### src/rtl/mc_control_hs.sv
// Multicycle CPU control FSM with memory request/ready handshake, an
// illegal-opcode trap, branch-condition select and retire/state observation.
// Outputs are Moore-style, decoded from state and gated by mem_ready in memory states.
module mc_control_hs #(
   parameter int unsigned OPW     = 6,
   parameter int unsigned MEM_HS  = 1,
   parameter int unsigned TRAP_EN = 1
) (
   input  logic           clock,
   input  logic           reset,
   input  logic [OPW-1:0] opcode,
   input  logic           mem_ready,
   output logic           mem_req,
   output logic           PCWrite,
   output logic           PCWriteCond,
   output logic [1:0]     cond_sel,
   output logic           MemWrite,
   output logic           MemtoReg,
   output logic           IRWrite,
   output logic [1:0]     PCSource,
   output logic [1:0]     ALUOp,
   output logic [1:0]     ALUSrcA,
   output logic [1:0]     ALUSrcB,
   output logic           RegWrite,
   output logic [1:0]     RegSelect2,
   output logic           illegal,
   output logic           instr_done,
   output logic [3:0]     state
);

   typedef enum logic [3:0] {
      S_FETCH = 4'd0,  S_DECODE = 4'd1,  S_EXEC_R = 4'd2,  S_EXEC_I = 4'd3,
      S_EXEC_LUI = 4'd4, S_BRANCH = 4'd5, S_JUMP = 4'd6,   S_ADDR = 4'd7,
      S_MEM_RD = 4'd8, S_MEM_WR = 4'd9,  S_WB_ALU = 4'd10, S_WB_MEM = 4'd11,
      S_TRAP = 4'd12
   } state_t;

   typedef enum logic [3:0] {
      C_NOOP, C_J, C_BEQ, C_BNE, C_BLT, C_R, C_I, C_LUI,
      C_LW, C_SW, C_LWI, C_SWI, C_ILL
   } cls_t;

   state_t state_q, state_d;
   cls_t   dec_c, cls_q;
   logic   rdy_c;

   // With the handshake disabled memory always completes in one cycle
   assign rdy_c = (MEM_HS != 0) ? mem_ready : 1'b1;
   assign state = state_q;

   // Opcode decode into an instruction class
   always_comb begin
      dec_c = C_ILL;
      if      (opcode == OPW'(6'b000000)) dec_c = C_NOOP;
      else if (opcode == OPW'(6'b000001)) dec_c = C_J;
      else if (opcode == OPW'(6'b100000)) dec_c = C_BEQ;
      else if (opcode == OPW'(6'b100001)) dec_c = C_BNE;
      else if (opcode == OPW'(6'b100010)) dec_c = C_BLT;
      else if (opcode == OPW'(6'b010101)) dec_c = C_R;
      else if (opcode == OPW'(6'b110010)) dec_c = C_I;
      else if (opcode == OPW'(6'b111010)) dec_c = C_LUI;
      else if (opcode == OPW'(6'b111101)) dec_c = C_LW;
      else if (opcode == OPW'(6'b111110)) dec_c = C_SW;
      else if (opcode == OPW'(6'b111011)) dec_c = C_LWI;
      else if (opcode == OPW'(6'b111100)) dec_c = C_SWI;
   end

   // State register
   always_ff @(posedge clock or negedge reset) begin
      if (!reset) state_q <= S_FETCH;
      else        state_q <= state_d;
   end

   // Instruction class captured on DECODE exit so opcode may change afterwards
   always_ff @(posedge clock or negedge reset) begin
      if (!reset)                    cls_q <= C_NOOP;
      else if (state_q == S_DECODE)  cls_q <= dec_c;
   end

   // Next-state logic
   always_comb begin
      state_d = state_q;
      case (state_q)
         S_FETCH:  if (rdy_c) state_d = S_DECODE;
         S_DECODE: begin
            case (dec_c)
               C_NOOP:                     state_d = S_FETCH;
               C_J:                        state_d = S_JUMP;
               C_BEQ, C_BNE, C_BLT:        state_d = S_BRANCH;
               C_R:                        state_d = S_EXEC_R;
               C_I:                        state_d = S_EXEC_I;
               C_LUI:                      state_d = S_EXEC_LUI;
               C_LW, C_SW, C_LWI, C_SWI:   state_d = S_ADDR;
               default:                    state_d = (TRAP_EN != 0) ? S_TRAP : S_FETCH;
            endcase
         end
         S_EXEC_R, S_EXEC_I, S_EXEC_LUI:  state_d = S_WB_ALU;
         S_ADDR:   state_d = (cls_q == C_LW || cls_q == C_LWI) ? S_MEM_RD : S_MEM_WR;
         S_MEM_RD: if (rdy_c) state_d = S_WB_MEM;
         S_MEM_WR: if (rdy_c) state_d = S_FETCH;
         default:  state_d = S_FETCH;
      endcase
   end

   // Moore output decode; everything held low while reset is asserted
   always_comb begin
      mem_req     = 1'b0;
      PCWrite     = 1'b0;
      PCWriteCond = 1'b0;
      cond_sel    = 2'b00;
      MemWrite    = 1'b0;
      MemtoReg    = 1'b0;
      IRWrite     = 1'b0;
      PCSource    = 2'b00;
      ALUOp       = 2'b00;
      ALUSrcA     = 2'b00;
      ALUSrcB     = 2'b00;
      RegWrite    = 1'b0;
      RegSelect2  = 2'b00;
      illegal     = 1'b0;
      instr_done  = 1'b0;
      if (reset) begin
         case (state_q)
            S_FETCH: begin
               mem_req = 1'b1;
               ALUSrcB = 2'b01;
               IRWrite = rdy_c;
               PCWrite = rdy_c;
            end
            S_DECODE: begin
               ALUSrcB    = 2'b10;
               instr_done = (dec_c == C_NOOP) || (dec_c == C_ILL && TRAP_EN == 0);
            end
            S_JUMP: begin
               PCWrite    = 1'b1;
               PCSource   = 2'b10;
               instr_done = 1'b1;
            end
            S_BRANCH: begin
               ALUSrcA     = 2'b01;
               ALUOp       = 2'b01;
               PCWriteCond = 1'b1;
               PCSource    = 2'b01;
               instr_done  = 1'b1;
               cond_sel    = (cls_q == C_BNE) ? 2'b01 : (cls_q == C_BLT) ? 2'b10 : 2'b00;
            end
            S_EXEC_R: begin
               ALUSrcA = 2'b01;
               ALUOp   = 2'b10;
            end
            S_EXEC_I: begin
               ALUSrcA = 2'b01;
               ALUSrcB = 2'b10;
            end
            S_EXEC_LUI: begin
               ALUSrcB = 2'b11;
               ALUOp   = 2'b11;
            end
            S_WB_ALU: begin
               RegWrite   = 1'b1;
               RegSelect2 = (cls_q == C_R) ? 2'b00 : 2'b01;
               instr_done = 1'b1;
            end
            S_ADDR: begin
               ALUSrcB = 2'b10;
               ALUSrcA = (cls_q == C_LWI || cls_q == C_SWI) ? 2'b10 : 2'b01;
            end
            S_MEM_RD: mem_req = 1'b1;
            S_MEM_WR: begin
               mem_req    = 1'b1;
               MemWrite   = 1'b1;
               instr_done = rdy_c;
            end
            S_WB_MEM: begin
               RegWrite   = 1'b1;
               MemtoReg   = 1'b1;
               RegSelect2 = 2'b01;
               instr_done = 1'b1;
            end
            S_TRAP: begin
               illegal    = 1'b1;
               instr_done = 1'b1;
            end
            default: ;
         endcase
      end
   end

endmodule

### config.mk
export PLATFORM = ihp-sg13g2
export DESIGN_NAME = mc_control_hs
export DESIGN_NICKNAME = d
export VERILOG_FILES = /design/src/rtl/mc_control_hs.sv
export SDC_FILE = /design/constraint.sdc
export NUM_CORES = 1
export LEC_CHECK = 0
export BUFFER_PORTS_ARGS = -buffer_cell sg13g2_buf_2
export CAP_MARGIN = 15
export CORE_ASPECT_RATIO = 1.25
export CORE_MARGIN = 18
export CORE_UTILIZATION = 31
export DETAILED_ROUTE_END_ITERATION = 7
export GPL_TIMING_DRIVEN = 0
export PLACE_DENSITY = 0.49
export SLEW_MARGIN = 10
export SYNTH_ARGS = -nofsm -noshare
export SYNTH_HDL_FRONTEND = slang
export SYNTH_SLANG_ARGS = --single-unit
### constraint.sdc
create_clock -name clock -period 1.05 [get_ports clock]
set_clock_uncertainty 0.05 [all_clocks]
set_input_delay 0 -clock clock [delete_from_list [all_inputs] [get_ports clock]]
set_output_delay 0 -clock clock [all_outputs]
set_load 0.01 [all_outputs]
==> summary.md, run 1 <==
| Metric | Value |
|---|---|
| NetSw | `0.794 mW` |
| Clock Path Buffers | `2` |
| Synthesized area | `between 0.0015 and 0.002 sq mm` |
| Starting density of the core | `31.9%` |
| CP endpoint kind | `output port` |
| Max_cap viols | `0` |
| Dpl cell area | `about 0.0021 sq mm` |
| Num CTS Buffers | `3` |
| Worst min-delay path class | `input pin to register` |
| Synth area leaders | `dfrbpq_1, o21ai_1, nor2_1` |
| Count of final setup violators | `6` |
| Die Wd | `104 um` |
| Critical Path AT | `about 1.0 ns` |
| Post-route setup TNS | `-0.0833 ns` |
| Flops & latches, synth | `8` |
| Clock latency on the worst-skew pair | `between 0.15 and 0.2 ns` |
| Type of origin of the critical path | `register` |
| Root Buffer | `buf_4` |
| Endpoints failing hold | `0` |
| Combinational power share | `between 50% and 60%` |
| Leakage | `~210 nW` |
| RSZ-0062 raised after global routing | `yes` |
| WL Metal2 | `2740 um` |
| Largest area contributor in the netlist | `dfrbpq_1` |
| Worst-path fanout max | `4` |
| Slew @ Worst Pin | `about 0.22 ns` |
| Slew HR | `91.1%` |
| Setup CP Type | `register to output port` |
| Layout cell share with drive strength beyond 1 | `~31%` |
| Iteration-0 DRC count of the detailed router | `66` |
| Core area | `roughly 0.0056 sq mm` |
| Post-Route WL | `a little under 5000 um` |
| Syn_nets | `approximately 160` |
| Switching share of power | `39.3%` |
| Vias in the first global route | `about 1200` |
| NumNets Final | `about 230` |
| Grt ovf | `0` |
| Vias per Instance | `5.89` |
| DIE HEIGHT | `121 um` |
| CTS tree | `done` |
| Initial antenna violation count | `0` |
| Worst EP required | `1.00 ns` |
| Hold-fix buffers at CTS | `0` |
| First-pass GRT wire length | `7470 um` |
| DRC | `0` |
| DR top layer | `Metal4` |
| Avg Cell Area, Syn | `12.0 sq um` |
| Clock sinks | `8` |
| Pin count of the biggest net entering global routing | `9` |
| Tmin final | `1.08 ns` |
| Synth Flop Type | `dfrbpq_1` |
| Status | `complete, but fails checks` |
| H-tree depth | `1` |
| Placer Congestion | `0.487` |
| Final Non-Filler Cells | `around 220` |
| Synth top area share | `22.0%` |
| R2R Setup Slk | `-0.01 ns` |
| Part of the power in registers | `roughly 36%` |
| Placed insts | `between 150 and 200` |
| Fin crit share | `103%` |
| Max-fanout violation count | `0` |
| Final ANT Viol Nets | `0` |
| Total number of yosys warnings | `1` |
| HPWL Detailed | `~3700 um` |
| Clock power share | `~8.4%` |
| Site Rows | `22` |
| Violated checks | `setup timing` |
| Die ar. | `around 0.013 sq mm` |
| I/O pin cnt | `34` |
| Peak VDD IR | `~7500 uV` |
| Commonest non-fill, non-tap cells in the layout | `buf_2, buf_1, o21ai_1` |
| Total power | `a little over 2 mW` |
| Metal3 wire len | `between 1500 and 2000 um` |
| Area grow syn2layout | `31.5%` |
| Int Power | `approximately 1.2 mW` |
| Tot GR Track Use | `about 5.3%` |
| Pwr per Cell Area | `approximately 860 mW/mm^2` |
| F_max | `a little over 900 MHz` |
| Diodes inserted | `0` |
| # port buffers | `30` |
| Final instance area | `about 0.0023 sq mm` |
| Clk slew on worst S/H paths | `roughly 0.030 ns` |
| WL Metal4 | `between 200 and 300 um` |
| Library cells used by synthesis | `34` |
| PnR worst setup slack | `-0.0317 ns` |
| Per-cell routed wire length | `about 23 um` |
| Register area share after synthesis | `22.0%` |
| Max-slew violations | `0` |
| Post-Synthesis Cells | `about 150` |
| Vias | `~1300` |
| TAP cells | `0` |
| TritonRoute pass-1 iters | `4` |
[worst max-delay path, stage by stage, from the launching register on]
cell	delay [ns]
dfrbpq_2	0.20
buf_8	0.08
nor2b_2	0.13
nand2_2	0.08
or2_2	0.17
nor4_2	0.09
buf_2	0.12
[synthesized netlist by cell type (all sizes together) (2+ instances only)]
| cell type | number |
|---|---|
| a21oi | 9 |
| a22oi | 6 |
| and2 | 4 |
| buf | 10 |
| dfrbpq | 8 |
| inv | 13 |
| nand2 | 15 |
| nand2b | 5 |
| nand3 | 7 |
| nand3b | 2 |
| nor2 | 16 |
| nor2b | 7 |
| nor3 | 12 |
| nor4 | 3 |
| o21ai | 18 |
| xnor2 | 3 |
[logic make-up after synthesis]
logic type / synth area share (%)
flip-flops: 22.0
multiplexers: 1.02
buffers and inverters: 13.7
other: 0.408
AO/OA/AOI/OAI: 18.9
XOR/XNOR: 3.26
AND/OR/NAND/NOR: 40.7
[sequential cells by signal (all words and copies together), names as in the netlist]
signal,count
state,4
cls_q,4
[power by group through the flow]
stage | clock network [mW] | registers (mW) | logic (mW)
finish | 0.170 | 0.723 | 1.13
global route | 0.190 | 0.745 | 1.25
CTS | 0.173 | 0.716 | 1.05
detailed placement | 0 | 0.715 | 0.995
global placement | 0 | 0.711 | 0.962
floorplan | 0 | 0.705 | 0.679
[repair_timing]
item,in CTS,in global routing
setup endpoints to repair,27,20
setup buffers,19,10
pin swaps,7,9
resized for setup,15,11
[stage by stage]
step / util (%) / worst slack [ns] / hold slack, ns
floorplan: - / 0.129 / 0.0141
global placement: 36.7 / 0.0388 / 0.223
detailed placement: 38.1 / -0.191 / 0.212
CTS: 40.6 / -0.0370 / 0.0466
global route: 41.9 / -0.125 / 0.0644
finish: 41.9 / -0.0317 / 0.0393
[path summary, 6_finish.rpt]
path                       cells past startpoint              endpoint            startpoint
max                                            6           cond_sel[1]  state[2]$_DFFE_PN0P_
min                                            3  state[2]$_DFFE_PN0P_             opcode[3]
max reg2reg                                    8  state[0]$_DFFE_PN0P_  state[2]$_DFFE_PN0P_
min reg2reg                                    2  cls_q[1]$_DFFE_PN0P_  cls_q[1]$_DFFE_PN0P_
max in group asynchronous                      2  cls_q[0]$_DFFE_PN0P_                 reset
min in group asynchronous                      2  cls_q[1]$_DFFE_PN0P_                 reset
[per-layer routing]
metal   track usage, %  vias up
Metal1               -      650
Metal2            15.6      577
Metal3            6.81       39
Metal4           0.364        0
Metal5               0        -
[cell type report]
cell class	instances	area (sq um)
Buffer	8	85.3
Clock buffer	3	43.5
Fill cell	396	3250
Inverter	13	76.2
Multi-Input combinational cell	116	1160
Sequential cell	8	399
Tie cell	1	7.26
Timing Repair Buffer	66	566
(Power assumes the default switching activity.)
==> inputs of run 2 (changes only) <==
--- a/config.mk
+++ b/config.mk
@@ -5,6 +5,7 @@
 export SDC_FILE = /design/constraint.sdc
 export NUM_CORES = 1
 export LEC_CHECK = 0
+export ABC_AREA = 1
 export BUFFER_PORTS_ARGS = -buffer_cell sg13g2_buf_2
 export CAP_MARGIN = 15
 export CORE_ASPECT_RATIO = 1.25
@@ -12,7 +13,7 @@
 export CORE_UTILIZATION = 31
 export DETAILED_ROUTE_END_ITERATION = 7
 export GPL_TIMING_DRIVEN = 0
-export PLACE_DENSITY = 0.49
+export PLACE_DENSITY = 0.5
 export SLEW_MARGIN = 10
 export SYNTH_ARGS = -nofsm -noshare
 export SYNTH_HDL_FRONTEND = slang
==> summary.md, run 2 <==
| Metric | Value |
|---|---|
| Initial antenna violation count | `0 (unchanged)` |
| Most frequent cell after synthesis | `inv_1` |
| Synthesized area | `0.00165 sq mm (-7.4%)` |
| NumNets Final | `229 (+1.3%)` |
| Commonest non-fill, non-tap cells in the layout | `buf_2, inv_1, buf_1` |
| DRC | `0 (unchanged)` |
| Post-synthesis simple-gate area fraction | `52.1% (+11 points)` |
| Placer Congestion | `0.498 (+2.4%)` |
| Layout Utilization | `45.1% (+3.2 points)` |
| Top post-synthesis cells by count | `inv_1, nand2_1, nor2_1` |
| Grt ovf | `0 (unchanged)` |
| Core area | `0.00514 sq mm (-8.0%)` |
| CP most frequent cell | `nor2_2` |
| Commonest non-fill, non-tap cell in the layout | `buf_2` |
| Per-cell routed wire length | `19.6 um (-14%)` |
| Pwr per Cell Area | `926 mW/mm^2 (+7.4%)` |
| Count of final setup violators | `0 (-6)` |
| Status | `completed` |
| Area grow syn2layout | `40.7%` |
| Worst EP required | `1.00 ns (about the same)` |
| Final ANT Viol Nets | `0 (unchanged)` |
| Metal3 wire len | `1680 um (-10%)` |
| CP delay by family, top | `buffers and inverters` |
| Slew HR | `93.6% (+2.5 points)` |
| Worst-path fanout max | `5 (+1)` |
| Synth Flop Type | `dfrbpq_1` |
| PnR worst setup slack | `0.0325 ns (+0.0642 ns)` |
| Leakage | `185 nW (-11%)` |
| Max-slew violations | `0 (unchanged)` |
| Clock sinks | `8 (unchanged)` |
| Flops & latches, synth | `8 (unchanged)` |
| WL Metal2 | `2420 um (-12%)` |
| Sequential cell area | `399 sq um (unchanged)` |
| Synth top area share | `23.8% (+1.8 points)` |
| Vias per Instance | `5.24 (-11%)` |
| Layout cell share with drive strength beyond 1 | `42.7% (+12 points)` |
| Max_cap viols | `0 (unchanged)` |
| Place WS | `-0.151 ns (+0.0407 ns)` |
| Worst min-delay path class | `input pin to register` |
| Final Non-Filler Cells | `218 (+1.4%)` |
| Synth area leaders | `dfrbpq_1, nand2_1, nor2_1` |
| HPWL Detailed | `3360 um (-10%)` |
| I/O pin cnt | `34 (unchanged)` |
| Clk slew on worst S/H paths | `0.03 ns (about the same)` |
| First-pass GRT wire length | `6430 um (-14%)` |
| Layout fillers | `353 (-11%)` |
| F_max | `983 MHz (+6.3%)` |
| Peak VDD IR | `6320 uV (-16%)` |
| Root Buffer | `buf_4` |
| Clock Path Buffers | `2 (unchanged)` |
| CTS tree | `done` |
| # port buffers | `32 (+6.7%)` |
| DIE HEIGHT | `118 um (-2.7%)` |
| Max-fanout violation count | `0 (unchanged)` |
| Crit path buf inv count | `4 (+2)` |
| Post-Synthesis Cells | `157 (+6.1%)` |
| Num CTS Buffers | `3 (unchanged)` |
| TAP cells | `0 (unchanged)` |
| Footprint of the multi-input gates | `0.00114 sq mm (-2.3%)` |
| Slew @ Worst Pin | `0.161 ns (-0.0615 ns)` |
| Vias | `1142 (-9.8%)` |
| Worst path max stage delay | `0.21 ns (about the same)` |
| Tmin final | `1.02 ns (-0.0642 ns)` |
| Die Wd | `101 um (-2.5%)` |
| TritonRoute pass-1 iters | `4 (unchanged)` |
| Site Rows | `21 (-4.5%)` |
| Tot GR Track Use | `4.69% (-0.65 points)` |
| Critical Path AT | `0.97 ns (-0.06 ns)` |
| H-tree depth | `1 (unchanged)` |
| Clock latency on the worst-skew pair | `0.16 ns (about the same)` |
| Placed insts | `192 (+1.6%)` |
| Largest family of logic cells by synthesized area | `simple AND/OR/NAND/NOR gates` |
| DR top layer | `Metal4` |
| Fin crit share | `96.9% (-6.1 points)` |
| Mux cell area share after synthesis | `0% (-1.0 points)` |
| Worst path cell trace | `inv_4 -> nor2_2 -> inv_2 -> nor2_2 -> buf_8 -> nand3_1 -> a21oi_1 -> buf_2` |
| Diodes inserted | `0 (unchanged)` |
| CP endpoint kind | `output port` |
| Iteration-0 DRC count of the detailed router | `57 (-14%)` |
| RSZ-0062 raised after global routing | `yes` |
| Total number of yosys warnings | `1 (unchanged)` |
| Endpoints failing hold | `0 (unchanged)` |
| Compound-Gate Fraction of Synth Area | `11.1% (-7.8 points)` |
| Library cells used by synthesis | `25 (-26%)` |
| Crit-path slowest cell | `dfrbpq_2` |
| Die ar. | `0.0119 sq mm (-5.1%)` |
| Setup CP Type | `register to output port` |
| WL Metal4 | `177 um (-35%)` |
| Post-Route WL | `4280 um (-13%)` |
| Vias in the first global route | `1072 (-13%)` |
| Starting density of the core | `32.0% (+0.18 points)` |
| Type of origin of the critical path | `register` |
| Syn_nets | `166 (+5.7%)` |
| XOR/XNOR Fraction of Synth Area | `0.881% (-2.4 points)` |
| Register area share after synthesis | `23.8% (+1.8 points)` |
| Pin count of the biggest net entering global routing | `9 (unchanged)` |
| Avg Cell Area, Syn | `10.5 sq um (-13%)` |
| Largest area contributor in the netlist | `dfrbpq_1` |
run 2: per-layer routing:
| layer | track usage (%) | vias to the layer above |
|---|---|---|
| Metal1 | - | 622 |
| Metal2 | 13.6 | 490 |
| Metal3 | 6.27 | 30 |
| Metal4 | 0 | 0 |
| Metal5 | 0 | - |
run 2: through the flow:
step,hold WS (ns),power (mW),setup TNS (ns),cell area (sq um)
global route,0.0604,2.31,-0.150,2320
finish,0.0554,2.15,0,2320
detailed placement,0.145,1.64,-0.545,1960
global placement,0.190,1.62,-0.255,1940
CTS,0.0407,1.93,-0.00356,2120
floorplan,0.0395,1.31,0,1650
run 2: final cells by class:
class | instances | area share, %
plain buffers | 2 | 0.626
clock buffers | 3 | 1.88
inverters | 30 | 8.14
multi-input cells | 116 | 49.0
flip-flops and latches | 8 | 17.2
tie cells | 1 | 0.313
repair buffers | 58 | 22.8
run 2: path summary, 6_finish.rpt:
path | from | endpoint | slack, ns | cells past startpoint
min in group asynchronous | reset | state[0]$_DFFE_PN0P_ | 0.11 | 2
min reg2reg | cls_q[1]$_DFFE_PN0P_ | cls_q[1]$_DFFE_PN0P_ | 0.29 | 2
max reg2reg | state[0]$_DFFE_PN0P_ | state[0]$_DFFE_PN0P_ | 0.04 | 8
max | state[0]$_DFFE_PN0P_ | instr_done | 0.03 | 8
max in group asynchronous | reset | cls_q[2]$_DFFE_PN0P_ | 0.55 | 2
min | mem_ready | state[3]$_DFFE_PN0P_ | 0.06 | 3
run 2: logic make-up after synthesis:
kind of cell,count (synthesis)
xor+xnor,1
compound gates,18
buf+inv,32
flops,8
other cells,1
simple gates,97
run 2: what timing repair did:
action,in CTS,in global routing
gates cloned,0,0
gates resized for setup,15,14
pin swaps,5,17
setup buffers,7,16
endpoints found under the setup margin,16,11
endpoints found under the hold margin,3,0
hold buffers,1,0
run 2: worst min-delay path: cells and delay by family:
family          cells  cell delay [ns]
buf+inv             1             0.06
compound gates      2             0.14
run 2: power breakdown:
part | internal (mW) | switching, mW
registers | 0.642 | 0.105
clock network | 0.104 | 0.0652
logic | 0.550 | 0.681
==> inputs of run 3 (changes only) <==
--- a/config.mk
+++ b/config.mk
@@ -8,12 +8,11 @@
 export ABC_AREA = 1
 export BUFFER_PORTS_ARGS = -buffer_cell sg13g2_buf_2
 export CAP_MARGIN = 15
-export CORE_ASPECT_RATIO = 1.25
 export CORE_MARGIN = 18
 export CORE_UTILIZATION = 31
 export DETAILED_ROUTE_END_ITERATION = 7
 export GPL_TIMING_DRIVEN = 0
-export PLACE_DENSITY = 0.5
+export PLACE_DENSITY_LB_ADDON = 0.3
 export SLEW_MARGIN = 10
 export SYNTH_ARGS = -nofsm -noshare
 export SYNTH_HDL_FRONTEND = slang
==> constraint.sdc (replaced) <==
create_clock -name clock -period 1.05 [get_ports clock]
set_clock_uncertainty 0.05 [all_clocks]
set_input_delay 0 -clock clock [delete_from_list [all_inputs] [get_ports clock]]
set_output_delay 0 -clock clock [all_outputs]
set_load 0.005 [all_outputs]
==> summary.md, run 3 (same netlist as run 2, synthesis figures left out) <==
| Metric | Value |
|---|---|
| RSZ-0062 raised after global routing | `yes` |
| Pwr per Cell Area | `904 mW/mm^2 (-2.4%)` |
| Max-slew violations | `0 (unchanged)` |
| Iteration-0 DRC count of the detailed router | `67 (+18%)` |
| Leakage | `190 nW (+2.5%)` |
| PnR worst setup slack | `-0.00138 ns (-0.0339 ns)` |
| First-pass GRT wire length | `6260 um (-2.6%)` |
| Critical Path AT | `1.00 ns (+0.03 ns)` |
| Root Buffer | `buf_4` |
| Initial antenna violation count | `0 (unchanged)` |
| NetSw | `0.812 mW (-4.5%)` |
| Vias in the first global route | `1104 (+3.0%)` |
| Violated checks | `setup timing` |
| NumNets Final | `228 (-0.44%)` |
| Area grow syn2layout | `38.3%` |
| Sequential cell area | `399 sq um (unchanged)` |
| DRC | `0 (unchanged)` |
| F_max | `951 MHz (-3.2%)` |
| Worst path max stage delay | `0.21 ns (about the same)` |
| DIE HEIGHT | `109 um (-7.3%)` |
| Pin count of the biggest net entering global routing | `9 (unchanged)` |
| Slew @ Worst Pin | `0.168 ns (+0.00658 ns)` |
| Post-Route WL | `4120 um (-3.7%)` |
| Crit path buf inv count | `2 (-2)` |
| Max-fanout violation count | `0 (unchanged)` |
| Clock sinks | `8 (unchanged)` |
| Peak VDD IR | `4460 uV (-29%)` |
| Final instance area | `0.00228 sq mm (-1.7%)` |
| Worst EP required | `1.00 ns (about the same)` |
| Footprint of the multi-input gates | `0.00112 sq mm (-1.8%)` |
| Layout fillers | `359 (+1.7%)` |
| Place WS | `-0.136 ns (+0.0141 ns)` |
| Status | `complete, but fails checks` |
| Type of origin of the critical path | `register` |
| Site Rows | `19 (-9.5%)` |
| Tot GR Track Use | `4.47% (-0.22 points)` |
| Setup CP Type | `register to output port` |
| Core area | `0.00521 sq mm (+1.2%)` |
| Slew HR | `93.3% (-0.26 points)` |
| CTS tree | `done` |
| WL Metal4 | `108 um (-39%)` |
| Starting density of the core | `31.6% (-0.38 points)` |
| Vias | `1141 (-0.088%)` |
| Clock Path Buffers | `2 (unchanged)` |
| Vias per Instance | `5.26 (+0.37%)` |
| CP delay by family, top | `simple AND/OR/NAND/NOR gates` |
| Diodes inserted | `0 (unchanged)` |
| Clk slew on worst S/H paths | `0.04 ns (about the same)` |
| Count of final setup violators | `2 (+2)` |
| TritonRoute pass-1 iters | `4 (unchanged)` |
| Combinational power share | `54.9% (-2.4 points)` |
| Crit-path slowest cell | `dfrbpq_2` |
| Grt ovf | `0 (unchanged)` |
| Placer Congestion | `0.533 (+6.9%)` |
| Clock power share | `8.2% (+0.3 points)` |
| Die ar. | `0.0119 sq mm (-0.28%)` |
| Worst-path fanout max | `5 (unchanged)` |
| Worst min-delay path class | `input pin to register` |
| Part of the power in registers | `36.8% (+2.0 points)` |
| WL Metal2 | `2200 um (-9.1%)` |
| Commonest non-fill, non-tap cell in the layout | `buf_2` |
| TAP cells | `0 (unchanged)` |
| Tmin final | `1.05 ns (+0.0339 ns)` |
| H-tree depth | `1 (unchanged)` |
| Worst path cell trace | `inv_4 -> nor2_2 -> nand3_1 -> o21ai_1 -> nor4_2 -> a21oi_1 -> buf_2` |
| I/O pin cnt | `34 (unchanged)` |
| CP endpoint kind | `output port` |
| Layout cell share with drive strength beyond 1 | `40.1% (-2.6 points)` |
| Switching share of power | `39.4% (-0.18 points)` |
| Die Wd | `109 um (+7.6%)` |
| Int Power | `1.25 mW (-3.8%)` |
| # port buffers | `32 (unchanged)` |
| Final ANT Viol Nets | `0 (unchanged)` |
| Clock latency on the worst-skew pair | `0.16 ns (about the same)` |
| Dpl cell area | `0.00196 sq mm (unchanged)` |
| Endpoints failing hold | `0 (unchanged)` |
| Num CTS Buffers | `3 (unchanged)` |
| Fin crit share | `100% (+3.2 points)` |
| Per-cell routed wire length | `19.0 um (-3.3%)` |
| Max_cap viols | `0 (unchanged)` |
| Metal3 wire len | `1810 um (+7.9%)` |
| HPWL Detailed | `3040 um (-9.4%)` |
| Commonest non-fill, non-tap cells in the layout | `buf_2, buf_1, inv_1, nand2_1, nor2_1` |
-- run 3: cell types whose count changed in the layout (fill, tap and decap cells not counted), moves of 2 or more --
cell / delta
buf_2: -3
buf_1: +3
inv_4: +2
nor3_2: -3
nor3_1: +3
-- run 3: final timing paths --
| check | slack [ns] | cells after the start | start | endpoint |
|---|---|---|---|---|
| max | -0.001 | 7 | state[0]$_DFFE_PN0P_ | instr_done |
| min | 0.05 | 3 | mem_ready | state[3]$_DFFE_PN0P_ |
| max reg2reg | 0.01 | 7 | state[0]$_DFFE_PN0P_ | state[0]$_DFFE_PN0P_ |
| min reg2reg | 0.27 | 2 | cls_q[1]$_DFFE_PN0P_ | cls_q[1]$_DFFE_PN0P_ |
| max in group asynchronous | 0.54 | 2 | reset | cls_q[3]$_DFFE_PN0P_ |
| min in group asynchronous | 0.11 | 2 | reset | state[0]$_DFFE_PN0P_ |
-- run 3: power by group through the flow --
stage	registers (mW)	logic, mW	clock network, mW
final	0.759	1.13	0.170
after global routing	0.770	1.25	0.187
after CTS	0.752	0.917	0.173
after detailed placement	0.749	0.829	0
after global placement	0.748	0.828	0
after floorplan	0.723	0.549	0
-- run 3: timing repair --
action	CTS	global route
hold buffers	1	0
setup buffers	3	18
pin swaps	3	9
setup endpoints to repair	14	14
endpoints found under the hold margin	3	0
resized for setup	13	15
-- run 3: final cells by class --
cell class | count | share of cell area, %
Multi-Input combinational cell | 116 | 49.0
Timing Repair Buffer | 57 | 22.0
Sequential cell | 8 | 17.5
Inverter | 30 | 8.68
Clock buffer | 3 | 1.91
Buffer | 2 | 0.637
Tie cell | 1 | 0.318
-- run 3: worst min-delay path: stages --
cell and delay [ns]:
buf_2 0.06, a21oi_2 0.08, a22oi_1 0.08
-- run 3: per-layer routing --
layer   vias to the layer above  part of all wire, %  global-route usage, %
Metal1                      619                    -                      -
Metal2                      506                   53                   11.5
Metal3                       16                   44                   6.77
Metal4                        0                  2.6                  0.283
Metal5                        -                    0                      0
-- run 3: per-stage QoR --
stage	power [mW]	util (%)	setup TNS [ns]	hold slack [ns]	instances
final	2.06	43.8	-0.00169	0.0461	217
after global routing	2.21	43.8	-0.401	0.0540	217
after CTS	1.84	40.1	-0.0343	0.0398	199
after detailed placement	1.58	37.6	-0.353	0.144	192
after global placement	1.58	37.2	-0.193	0.188	189
after floorplan	1.27	-	0	0.0276	157
